**config.mk**
```make
export PLATFORM = ihp-sg13g2
export DESIGN_NAME = led_seq_gen
export DESIGN_NICKNAME = d
export VERILOG_FILES = /design/src/rtl/led_seq_gen.sv
export SDC_FILE = /design/constraint.sdc
export NUM_CORES = 1
export LEC_CHECK = 0
export BUFFER_PORTS_ARGS = -buffer_cell sg13g2_buf_1
export CAP_MARGIN = 10
export CORE_UTILIZATION = 55
export DETAILED_ROUTE_END_ITERATION = 8
export GPL_TIMING_DRIVEN = 0
export PLACE_DENSITY = 0.88
export SKIP_LAST_GASP = 1
export SLEW_MARGIN = 30
export SYNTH_ARGS = -nofsm -noshare
export SYNTH_HDL_FRONTEND = slang
export SYNTH_SLANG_ARGS = --single-unit
```
**constraint.sdc**
```tcl
create_clock -name clk -period 1.3 [get_ports clk]
set_input_delay 0.13 -clock clk [delete_from_list [all_inputs] [get_ports clk]]
set_output_delay 0.13 -clock clk [all_outputs]
set_load 0.02 [all_outputs]
```
**src/rtl/led_seq_gen.sv**
```systemverilog
// LED pattern sequencer: GRAY / ROTATE / BOUNCE / BAR patterns with a speed-selectable step prescaler.
// Optional macro LED_PWM_EN adds a 4-bit duty input that dims the LEDs with a free-running PWM.
module led_seq_gen #(
   parameter int NUM_LED     = 4,
   parameter int STEP_CYCLES = 50000000,
   parameter int CNT_W       = 31
) (
   input  logic               clk,
   input  logic               rst,
   input  logic               en,
   input  logic               dir,
   input  logic [1:0]         mode,
   input  logic [1:0]         speed,
`ifdef LED_PWM_EN
   input  logic [3:0]         duty,
`endif
   output logic [NUM_LED-1:0] led,
   output logic               step_pulse,
   output logic               wrap
);

   // NUM_LED bits covers the GRAY range and also 0..NUM_LED for BAR (NUM_LED >= 2).
   localparam int POS_W = NUM_LED;

   localparam logic [POS_W-1:0] POS_ZERO = '0;
   localparam logic [POS_W-1:0] POS_ONE  = POS_W'(1);
   localparam logic [POS_W-1:0] POS_MAX  = '1;
   localparam logic [POS_W-1:0] POS_LAST = POS_W'(NUM_LED - 1);
   localparam logic [POS_W-1:0] POS_BAR  = POS_W'(NUM_LED);

   typedef enum logic [1:0] {
      MODE_GRAY   = 2'd0,
      MODE_ROTATE = 2'd1,
      MODE_BOUNCE = 2'd2,
      MODE_BAR    = 2'd3
   } mode_t;

   logic [CNT_W-1:0]   cnt_reg,   cnt_next;
   logic [POS_W-1:0]   pos_reg,   pos_next;
   logic               up_reg,    up_next;
   mode_t              mode_reg,  mode_next;
   logic [NUM_LED-1:0] led_reg,   led_next;
   logic               step_reg,  step_next;
   logic               wrap_reg,  wrap_next;

   logic [POS_W-1:0]   pos_step;
   logic               up_step;
   logic               wrap_step;
   logic [CNT_W-1:0]   period_m1;
   logic [CNT_W-1:0]   period_m1_lut [4];

   // Terminal count per speed setting, computed at elaboration: max(1, STEP_CYCLES >> speed) - 1.
   for (genvar gi = 0; gi < 4; gi++) begin : g_period
      localparam int SHIFTED = STEP_CYCLES >> gi;
      localparam int PERIOD  = (SHIFTED < 1) ? 1 : SHIFTED;
      assign period_m1_lut[gi] = CNT_W'(PERIOD - 1);
   end

   assign period_m1 = period_m1_lut[speed];

   function automatic logic [NUM_LED-1:0] decode(input mode_t m, input logic [POS_W-1:0] p);
      logic [NUM_LED-1:0] v;
      v = '0;
      case (m)
         MODE_GRAY: v = ~(p ^ (p >> 1));
         MODE_ROTATE, MODE_BOUNCE: begin
            for (int i = 0; i < NUM_LED; i++) v[i] = (p == POS_W'(i));
         end
         default: begin
            for (int i = 0; i < NUM_LED; i++) v[i] = (p > POS_W'(i));
         end
      endcase
      return v;
   endfunction

   // Position the pattern would move to if a step fired this cycle.
   always_comb begin
      pos_step  = pos_reg;
      up_step   = up_reg;
      wrap_step = 1'b0;
      case (mode_reg)
         MODE_GRAY: begin
            if (dir) begin
               pos_step  = pos_reg + POS_ONE;
               wrap_step = (pos_reg == POS_MAX);
            end else begin
               pos_step  = pos_reg - POS_ONE;
               wrap_step = (pos_reg == POS_ZERO);
            end
         end
         MODE_ROTATE: begin
            if (dir) begin
               pos_step  = (pos_reg >= POS_LAST) ? POS_ZERO : pos_reg + POS_ONE;
               wrap_step = (pos_reg >= POS_LAST);
            end else begin
               pos_step  = (pos_reg == POS_ZERO) ? POS_LAST : pos_reg - POS_ONE;
               wrap_step = (pos_reg == POS_ZERO);
            end
         end
         MODE_BOUNCE: begin
            // The flag flips on arrival at an end, so the turn-around step needs no special case.
            if (up_reg) begin
               pos_step = pos_reg + POS_ONE;
               if (pos_step >= POS_LAST) up_step = 1'b0;
            end else begin
               pos_step = pos_reg - POS_ONE;
               if (pos_step == POS_ZERO) begin
                  up_step   = 1'b1;
                  wrap_step = 1'b1;
               end
            end
         end
         default: begin
            pos_step  = (pos_reg >= POS_BAR) ? POS_ZERO : pos_reg + POS_ONE;
            wrap_step = (pos_reg >= POS_BAR);
         end
      endcase
   end

   always_comb begin
      cnt_next  = cnt_reg;
      pos_next  = pos_reg;
      up_next   = up_reg;
      mode_next = mode_reg;
      led_next  = led_reg;
      step_next = 1'b0;
      wrap_next = 1'b0;
      if (mode_t'(mode) != mode_reg) begin
         mode_next = mode_t'(mode);
         cnt_next  = '0;
         pos_next  = POS_ZERO;
         up_next   = 1'b1;
         led_next  = decode(mode_t'(mode), POS_ZERO);
      end else if (en) begin
         // >= so that shrinking the period mid-step fires on the next cycle.
         if (cnt_reg >= period_m1) begin
            cnt_next  = '0;
            pos_next  = pos_step;
            up_next   = up_step;
            led_next  = decode(mode_reg, pos_step);
            step_next = 1'b1;
            wrap_next = wrap_step;
         end else begin
            cnt_next = cnt_reg + CNT_W'(1);
         end
      end
   end

   always_ff @(posedge clk) begin
      if (!rst) begin
         cnt_reg  <= '0;
         pos_reg  <= POS_ZERO;
         up_reg   <= 1'b1;
         mode_reg <= mode_t'(mode);
         led_reg  <= '1;
         step_reg <= 1'b0;
         wrap_reg <= 1'b0;
      end else begin
         cnt_reg  <= cnt_next;
         pos_reg  <= pos_next;
         up_reg   <= up_next;
         mode_reg <= mode_next;
         led_reg  <= led_next;
         step_reg <= step_next;
         wrap_reg <= wrap_next;
      end
   end

   assign step_pulse = step_reg;
   assign wrap       = wrap_reg;

`ifdef LED_PWM_EN
   logic [3:0] pwm_cnt_reg;

   always_ff @(posedge clk) begin
      if (!rst) pwm_cnt_reg <= 4'd0;
      else      pwm_cnt_reg <= pwm_cnt_reg + 4'd1;
   end

   assign led = led_reg & {NUM_LED{pwm_cnt_reg < duty}};
`else
   assign led = led_reg;
`endif

endmodule

```
==> flow_summary_export.csv, run 1 <==
group,metric,value,unit
outcome,status,"complete, but fails checks",
outcome,violations,"setup timing",
synthesis,ys_ff_latch,39,
setup_path,required,1.41,ns
setup_path,arrival,1.70,ns
routing,route.metal3.wl,4.68,mm
final_layout,layoutNonFillerInstCount,492,
sta,tightestPinTransition,0.234,ns
place,dpl.cell_count,430,
clock_network,clockBufferDepth,2,
floorplan,dieWidth,131,um
routing,drt_iter0_drc,386,
routing,post-route-drc-count,0,
pwr,fin_total_pwr,2.52,mW
global_routing,grt_pass1_vias,2915,
clock_network,clkLatencyLatePin,0.23,ns
sta,setup_tns,-6.32,ns
global_routing,antenna_found_initial,0,
hold_path,min-delay-start,"mode[0]",
final_layout,final_nets,496,
routing,first_pass_iters,5,
synthesis,synth.avg_cell_area,14.0,um^2
floorplan,io_pins,14,
sta,relSlewSlack,90.7,%
clock_network,h-tree-depth,3,
clock_network,cts.sinks,39,
sta,setup_viol,37,
clock_network,cts_inserted_buffers,9,
setup_path,reg2reg_slack,-0.29,ns
clock_network,cts-root-buf,"buf_4",
final_layout,multi_input_area,0.00298,mm^2
synthesis,synth.cell_area,0.00510,mm^2
clock_network,ctsHoldBuffers,0,
sta,fmaxAchievable,627,MHz
pwr,p_leak,207,nW
global_routing,grt_first_pass_wirelength,17.8,mm
floorplan,num_rows,25,
floorplan,start_util,56.3,%
sta,hold_viol,0,
place,port_buffers,12,
floorplan,die-area,0.0172,mm^2
place,pre_cts_slack,-0.770,ns
sta,fin_ws,-0.294,ns
synthesis,syn_inst,365,
setup_path,r2r_cells,9,
routing,vias,3207,
final_layout,diodes,0,
setup_path,r2r-start,"pos_reg[1]$_SDFFE_PP0P_",
setup_path,endpoint_kind,"register",
routing,drt-metal2-wl,5.76,mm
synthesis,synthDistinctLibCells,34,
floorplan,die_y,131,um
global_routing,grt_start_max_net_pins,9,
pwr,max-vdd-ir-drop,5220,uV
routing,vias_per_cell,6.52,
hold_path,min_path_type,"in -> reg",
final_layout,area_growth,26.9,%
clock_network,clkTransAtPathRegs,0.05,ns
routing,dr_wl_metal4,1.61,mm
sta,rsz0062_at_grt,"true",
place,dp_hpwl,7.02,mm
pwr,power.density,390,mW/mm^2
global_routing,grtUsageTotal,8.93,%
synthesis,synth-main-ff-cell,"dfrbpq_1",
setup_path,critPathMaxFanout,4,
final_layout,largest_reg_flops,26,
global_routing,grt.overflow.total,0,
routing,post_drt_wl_per_cell,24.7,um
sta,slew_violations,0,
setup_path,r2r-end,"led[0]$_SDFFE_PN1P_",
hold_path,holdPathStages,2,
routing,routed_wl,12.1,mm
sta,drv_fanout,0,
sta,period_share,123,%
hold_path,min_to,"mode_reg[0]$_DFFE_PP_",
synthesis,ys_warn_count,1,
sta,final.setup_skew,0.00698,ns
floorplan,taps,0,
synthesis,ys_seq_area_share,37.4,%
final_layout,drive_gt1_share,17.3,%
setup_path,startpoint_type,"register",
final_layout,fillCellCount,391,
sta,min_period,1.59,ns
routing,antenna_left,0,
final_layout,seq_area,0.00193,mm^2
clock_network,cts_tree,"done",
floorplan,coreArea,0.00907,mm^2
place,place_congestion,0.458,
setup_path,path_class,"reg -> reg",
job,cap_violations,0,
## cells by family after synthesis
| family | share of synthesized area [%] |
|---|---|
| XOR/XNOR | 7.96 |
| buffers and inverters | 6.15 |
| flip-flops | 37.4 |
| AND/OR/NAND/NOR | 31.4 |
| AO/OA/AOI/OAI | 14.7 |
| other | 0.142 |
| multiplexers | 2.13 |
## report_power, final
group	switching, mW	total, mW	internal [mW]
sequential	0.00587	1.63	1.63
clock	0.301	0.600	0.300
combinational	0.170	0.292	0.121
## critical path, cell delays in order, from the launching register on
cell,delay [ns]
dfrbpq_2,0.20
buf_4,0.08
nor3_2,0.14
mux2_1,0.22
a22oi_1,0.14
buf_1,0.13
inv_2,0.07
nor4_2,0.17
mux2_1,0.20
mux2_1,0.13
## layout make-up
cell class / count / share of cell area [%]
Sequential cell: 39 / 29.8
Inverter: 20 / 1.71
Clock inverter: 1 / 0.0840
Clock buffer: 14 / 2.58
Multi-Input combinational cell: 283 / 46.1
Tie cell: 39 / 4.37
Buffer: 18 / 3.42
Timing Repair Buffer: 78 / 12.0
## layer usage
metal | up-vias | part of all wire (%) | track usage, %
Metal1 | 1508 | - | -
Metal2 | 1421 | 47 | 24.2
Metal5 | - | 0.70 | 0
Metal3 | 267 | 39 | 11.9
Metal4 | 11 | 13 | 1.42
## cells in the final DEF (no fill, tap or decap), types with 3 or more instances in the layout
| master | n |
|---|---|
| or3_1 | 3 |
| nor2b_1 | 4 |
| xor2_1 | 12 |
| buf_2 | 18 |
| nand4_1 | 8 |
| a22oi_1 | 7 |
| dfrbpq_1 | 28 |
| xnor2_1 | 16 |
| a221oi_1 | 11 |
| and4_1 | 5 |
| o21ai_1 | 29 |
| nand3b_1 | 6 |
| inv_1 | 20 |
| or2_1 | 7 |
| nand3_1 | 13 |
| and3_1 | 3 |
| nand2_1 | 26 |
| mux2_1 | 4 |
| a21oi_1 | 16 |
| nor2_1 | 46 |
| dfrbpq_2 | 11 |
| nor3_2 | 4 |
| nor4_2 | 6 |
| a21o_1 | 5 |
| nand2b_1 | 14 |
| tiehi | 39 |
| buf_1 | 63 |
| nor3_1 | 14 |
| buf_4 | 18 |
| a21oi_2 | 5 |
| buf_8 | 10 |
| nor2_2 | 3 |
| and2_1 | 6 |
## cells in the mapped netlist (6+ instances only)
cell / n / share of area [%]
nand3b_1: 6 / 1.5
a221oi_1: 11 / 3.1
or2_1: 7 / 1.2
o21ai_1: 29 / 5.2
a21oi_1: 21 / 3.7
nor2_1: 48 / 6.8
nand2_1: 27 / 3.8
dfrbpq_1: 39 / 37
nor3_1: 17 / 3.0
mux2_1: 6 / 2.1
xor2_1: 12 / 3.4
a22oi_1: 7 / 1.5
nand2b_1: 14 / 2.5
and2_1: 7 / 1.2
buf_2: 12 / 2.1
buf_1: 8 / 1.1
nand3_1: 13 / 2.3
inv_1: 20 / 2.1
nand4_1: 8 / 1.7
xnor2_1: 16 / 4.6
## what timing repair did
item,4_1_cts,5_1_grt
cloned,0,0
pin swaps,25,26
setup buffers,47,18
gates resized for setup,45,19
endpoints found under the setup margin,37,37
## how the worst max path moves through the flow
stage / start / end / slack (ns) / depth (start not counted)
after detailed placement: speed[1] / cnt_reg[2]$_SDFFE_PP0P_ / -0.77 / 12
after global routing: pos_reg[1]$_SDFFE_PP0P_ / led[0]$_SDFFE_PN1P_ / -0.32 / 9
after CTS: cnt_reg[15]$_SDFFE_PP0P_ / up_reg$_SDFFE_PP1P_ / -0.19 / 10
after floorplan: cnt_reg[18]$_SDFFE_PP0P_ / up_reg$_SDFFE_PP1P_ / -0.05 / 8
after global placement: speed[0] / pos_reg[0]$_SDFFE_PP0P_ / -0.32 / 10
final: pos_reg[1]$_SDFFE_PP0P_ / led[0]$_SDFFE_PN1P_ / -0.29 / 9
## through the flow
step	area, um^2	util, %	hold slack, ns
after floorplan	5460	-	0.213
after detailed placement	5660	62.3	0.297
final	6480	71.4	0.126
after CTS	6310	69.5	0.111
after global placement	5550	61.1	0.293
after global routing	6480	71.4	0.111
Power figures use the tool's default switching activity.
==> run 2: changes to the inputs <==
PLACE_DENSITY = 0.85   (was 0.88)
clock period = 1.58 ns   (was 1.3 ns; I/O delays follow)
==> run 2 against run 1 <==
Compared with the run above:
- the flow still finishes with violations (setup timing)
- first-iteration DRC count down 38%
- combinational power down 34%
- flip-flop and latch count unchanged
- design area down 4.1%
- sequential power down 18%
==> flow_summary_export.csv, run 2 (same netlist as run 1, synthesis figures left out) <==
group,metric,value,unit
routing,first_pass_iters,4,
setup_path,critPathMaxFanout,8,
routing,vias_per_cell,6.07,
sta,setup_viol,4,
setup_path,path_class,"reg -> reg",
global_routing,grt.overflow.total,0,
clock_network,clkLatencyLatePin,0.22,ns
setup_path,arrival,1.69,ns
routing,post-route-drc-count,0,
place,port_buffers,12,
final_layout,layout_commonest_cell,"buf_1",
clock_network,cts-root-buf,"buf_4",
floorplan,die_y,131,um
pwr,p_leak,207,nW
sta,min_period,1.59,ns
final_layout,area_growth,21.8,%
hold_path,min_path_type,"in -> reg",
global_routing,antenna_found_initial,0,
hold_path,min-delay-start,"mode[0]",
floorplan,io_pins,14,
setup_path,r2r_cells,10,
pwr,swShare,17.2,%
outcome,status,"complete, but fails checks",
job,cap_violations,0,
setup_path,required,1.68,ns
global_routing,grt_start_max_net_pins,9,
floorplan,start_util,56.3,%
pwr,p_sw,0.338,mW
clock_network,cts.sinks,39,
final_layout,drive_gt1_share,14.9,%
sta,relSlewSlack,90.6,%
global_routing,grt_pass1_vias,2652,
sta,final.setup_skew,0.00541,ns
floorplan,taps,0,
pwr,fin_total_pwr,1.96,mW
clock_network,clockBufferDepth,2,
sta,fmaxAchievable,628,MHz
sta,fin_ws,-0.0129,ns
floorplan,die-area,0.0172,mm^2
final_layout,final_nets,487,
final_layout,largest_reg_flops,26,
floorplan,num_rows,25,
routing,routed_wl,10.0,mm
clock_network,h-tree-depth,3,
final_layout,most-common-layout-cells,"buf_1, nor2_1, tiehi, dfrbpq_1, o21ai_1",
pwr,power_frac_seq,68.5,%
clock_network,cts_inserted_buffers,9,
routing,post_drt_wl_per_cell,21.0,um
setup_path,startpoint_type,"register",
pwr,p_int,1.62,mW
sta,drv_fanout,0,
global_routing,grtUsageTotal,7.76,%
clock_network,cts_tree,"done",
sta,rsz0062_at_grt,"true",
setup_path,r2r-end,"pos_reg[2]$_SDFFE_PP0P_",
routing,drt_iter0_drc,239,
pwr,clkPwrFrac,21.6,%
place,dp_hpwl,7.02,mm
floorplan,dieWidth,131,um
floorplan,coreArea,0.00907,mm^2
setup_path,r2r-start,"cnt_reg[18]$_SDFFE_PP0P_",
pwr,power_frac_comb,9.9,%
sta,hold_viol,0,
setup_path,reg2reg_slack,-0.01,ns
sta,slew_violations,0,
routing,antenna_left,0,
sta,period_share,101,%
place,place_congestion,0.464,
pwr,max-vdd-ir-drop,3440,uV
pwr,power.density,316,mW/mm^2
hold_path,min_to,"mode_reg[0]$_DFFE_PP_",
routing,vias,2902,
final_layout,fin_util,68.5,%
hold_path,holdPathStages,2,
final_layout,diodes,0,
setup_path,endpoint_kind,"register",
global_routing,grt_first_pass_wirelength,15.6,mm
sta,tightestPinTransition,0.235,ns
outcome,violations,"setup timing",
clock_network,clkTransAtPathRegs,0.04,ns
==> run 2: how the worst max path moves through the flow <==
| stage | start | end | depth (start not counted) |
|---|---|---|---|
| floorplan | pos_reg[0]$_SDFFE_PP0P_ | led[0]$_SDFFE_PN1P_ | 8 |
| global placement | dir | led[0]$_SDFFE_PN1P_ | 9 |
| detailed placement | speed[1] | cnt_reg[5]$_SDFFE_PP0P_ | 12 |
| CTS | pos_reg[2]$_SDFFE_PP0P_ | led[0]$_SDFFE_PN1P_ | 11 |
| global route | cnt_reg[21]$_SDFFE_PP0P_ | led[3]$_SDFFE_PN1P_ | 8 |
| finish | cnt_reg[18]$_SDFFE_PP0P_ | pos_reg[2]$_SDFFE_PP0P_ | 10 |
==> run 2: cell type report <==
class / count / area [um^2]
tie: 39 / 283
inverter: 20 / 109
buffer: 19 / 187
sequential: 39 / 1920
timing repair buffer: 68 / 597
clock inverter: 1 / 5.44
multi-input combinational: 283 / 2980
fill: 460 / 2860
clock buffer: 9 / 131
==> run 2: metrics by stage <==
stage               setup TNS [ns]  setup WS (ns)  instance area (um^2)  std cells  hold WS [ns]
global placement            -0.610         -0.115                  5470        415         0.288
detailed placement          -10.39         -0.379                  5580        430         0.311
CTS                        -0.0456        -0.0287                  5850        452         0.147
floorplan                        0          0.144                  5380        403         0.241
finish                     -0.0358        -0.0129                  6210        478         0.163
global route                 -2.16         -0.141                  6210        478         0.157
==> run 2: repair_timing <==
item	CTS	global route
pin swaps	10	30
setup buffers	13	29
resized for setup	16	37
hold buffers	0	0
setup endpoints to repair	30	33
==> run 2: layer usage <==
layer / GRT usage (%) / wire (um)
Metal2: 22.1 / 5490
Metal3: 10.4 / 3710
Metal4: 0.0273 / 821
Metal5: 0 / 0
==> run 2: worst max-delay path, cell delays in order (launching register included) <==
cell and delay (ns):
dfrbpq_2 0.21, nor2b_2 0.14, nor4_2 0.05, a221oi_1 0.22, buf_1 0.12, o21ai_1 0.10
a221oi_1 0.23, buf_4 0.17, buf_8 0.08, o21ai_1 0.08, a21oi_1 0.08
==> run 2: power by group through the flow <==
stage	Combinational [mW]	Clock, mW	Sequential (mW)
global placement	0.157	0	1.36
global route	0.215	0.480	1.34
floorplan	0.112	0	1.36
detailed placement	0.168	0	1.36
CTS	0.176	0.442	1.34
finish	0.194	0.425	1.34
==> run 3: changes to the inputs <==
--- a/config.mk
+++ b/config.mk
@@ -10,2 +10,3 @@
 export CORE_UTILIZATION = 55
+export CTS_BUF_LIST = sg13g2_buf_8 sg13g2_buf_16
 export DETAILED_ROUTE_END_ITERATION = 8
==> constraint.sdc (replaced) <==
create_clock -name clk -period 1.58 [get_ports clk]
set_input_delay 0.395 -clock clk [delete_from_list [all_inputs] [get_ports clk]]
set_output_delay 0.395 -clock clk [all_outputs]
set_load 0.02 [all_outputs]
==> run 3 against run 2 <==
Compared with the run above:
- the run still ends with setup timing unresolved
- via count grew 1.5%
- register-to-register slack lost 0.097 ns
- fmax shrank 8.8%
- clock power grew 59%
- die area is the same
- worst hold slack gained 0.15 ns
- count of clock-buffer cells in the layout is the same
- design area grew 2.3%
- total power grew 15%
- critical endpoint is now led[1]$_SDFFE_PN1P_
- sequential power is essentially flat
==> flow_summary_export.csv, run 3 (same netlist as run 1, synthesis figures left out) <==
group,metric,value,unit
outcome,status,"complete, but fails checks",
outcome,violations,"setup timing",
global_routing,grt_pass1_vias,2753,
final_layout,area_growth,24.6,%
global_routing,grtUsageTotal,8.46,%
global_routing,antenna_found_initial,0,
sta,setup_tns,-2.45,ns
sta,final.setup_skew,0.00292,ns
floorplan,num_rows,25,
global_routing,grt.overflow.total,0,
setup_path,arrival,1.78,ns
clock_network,cts-root-buf,"buf_8",
floorplan,die_y,131,um
place,port_buffers,12,
setup_path,required,1.61,ns
sta,period_share,111,%
routing,post_drt_wl_per_cell,21.9,um
floorplan,taps,0,
final_layout,diodes,0,
sta,rsz0062_at_grt,"true",
pwr,power.density,354,mW/mm^2
clock_network,clkTransAtPathRegs,0.03,ns
sta,tightestPinTransition,0.256,ns
job,cap_violations,0,
sta,hold_viol,0,
sta,min_period,1.75,ns
setup_path,critPathMaxFanout,7,
pwr,fin_total_pwr,2.25,mW
setup_path,cp-startpoint,"speed[1]",
hold_path,min-delay-start,"led[2]$_SDFFE_PN1P_",
floorplan,die-area,0.0172,mm^2
sta,relSlewSlack,89.8,%
clock_network,clkLatencyLatePin,0.17,ns
clock_network,h-tree-depth,3,
place,dpl.cell_count,430,
setup_path,endpoint_kind,"register",
routing,post-route-drc-count,0,
final_layout,layout_commonest_cell,"buf_1",
setup_path,r2r-start,"cnt_reg[15]$_SDFFE_PP0P_",
sta,fmaxAchievable,573,MHz
global_routing,grt_first_pass_wirelength,16.8,mm
sta,setup_viol,31,
clock_network,cts_inserted_buffers,9,
setup_path,path_class,"in -> reg",
final_layout,final_nets,476,
pwr,max-vdd-ir-drop,4150,uV
clock_network,cts_tree,"done",
sta,fin_ws,-0.166,ns
floorplan,coreArea,0.00907,mm^2
final_layout,largest_reg_flops,26,
final_layout,most-common-layout-cells,"buf_1, tiehi, dfrbpq_1, nor2_1, o21ai_1",
final_layout,layoutNonFillerInstCount,467,
clock_network,clockBufferDepth,2,
routing,drt_iter0_drc,356,
place,place_congestion,0.462,
routing,vias,2945,
sta,slew_violations,0,
global_routing,grt_start_max_net_pins,9,
routing,antenna_left,0,
place,dp_hpwl,7.03,mm
sta,drv_fanout,0,
setup_path,startpoint_type,"input pin",
routing,vias_per_cell,6.31,
routing,routed_wl,10.2,mm
floorplan,start_util,56.3,%
hold_path,min_path_type,"reg -> reg",
floorplan,dieWidth,131,um
clock_network,cts.sinks,39,
pwr,p_leak,207,nW
final_layout,drive_gt1_share,17.6,%
routing,first_pass_iters,4,
floorplan,io_pins,14,
run 3: changes by cell type in the layout (fill, tap and decap cells not counted), sizes merged:
cell / before / now
buf: 96 / 85
run 3: path summary, 6_finish.rpt:
kind | to | slack (ns) | depth (start not counted)
worst max register to register | led[1]$_SDFFE_PN1P_ | -0.11 | 11
worst min-delay path | led[2]$_SDFFE_PN1P_ | 0.31 | 2
worst min register to register | led[2]$_SDFFE_PN1P_ | 0.31 | 2
worst max-delay path | led[1]$_SDFFE_PN1P_ | -0.17 | 13
run 3: where the power goes:
group | internal (mW) | switching [mW]
clock | 0.419 | 0.255
combinational | 0.0999 | 0.132
sequential | 1.34 | 0.00452
run 3: stage by stage:
| step | utilization, % | hold slack, ns | setup WS [ns] | cell area (um^2) |
|---|---|---|---|---|
| 6_report | 70.1 | 0.310 | -0.166 | 6360 |
| 5_1_grt | 70.1 | 0.334 | -0.235 | 6360 |
| 4_1_cts | 68.3 | 0.317 | -0.0393 | 6190 |
| 3_5_place_dp | 61.8 | 0.301 | -0.673 | 5610 |
| 3_3_place_gp | 60.6 | 0.297 | -0.353 | 5500 |
| 2_1_floorplan | - | 0.281 | -0.00600 | 5410 |
run 3: metal layers:
| layer | GRT usage [%] | vias to the layer above | routed length [um] |
|---|---|---|---|
| Metal1 | - | 1465 | - |
| Metal3 | 11.6 | 149 | 4150 |
| Metal4 | 0.711 | 2 | 714 |
| Metal5 | 0 | - | 11 |
| Metal2 | 23.1 | 1329 | 5330 |
run 3: worst max-delay path, stage by stage:
cell	delay, ns
buf_16	0.05
buf_16	0.06
and2_2	0.11
buf_2	0.09
and4_1	0.16
nor3_1	0.05
nor4_2	0.19
a221oi_1	0.12
buf_2	0.12
buf_1	0.07
or2_1	0.14
buf_1	0.09
a221oi_1	0.12
run 3: cell type report:
class                   count  area, um^2
repair buffers             54         566
clock buffers               9         212
multi-input cells         283        3010
tie cells                  39         283
fillers                   434        2710
plain buffers              22         261
flip-flops and latches     39        1910
inverters                  20         111
clock inverters             1        5.44
run 3: timing repair:
action | in CTS | in global routing
setup buffers | 21 | 6
pin swaps | 24 | 12
resized for setup | 40 | 27
cloned | 0 | 0
hold buffers | 0 | 0
setup endpoints to repair | 36 | 36
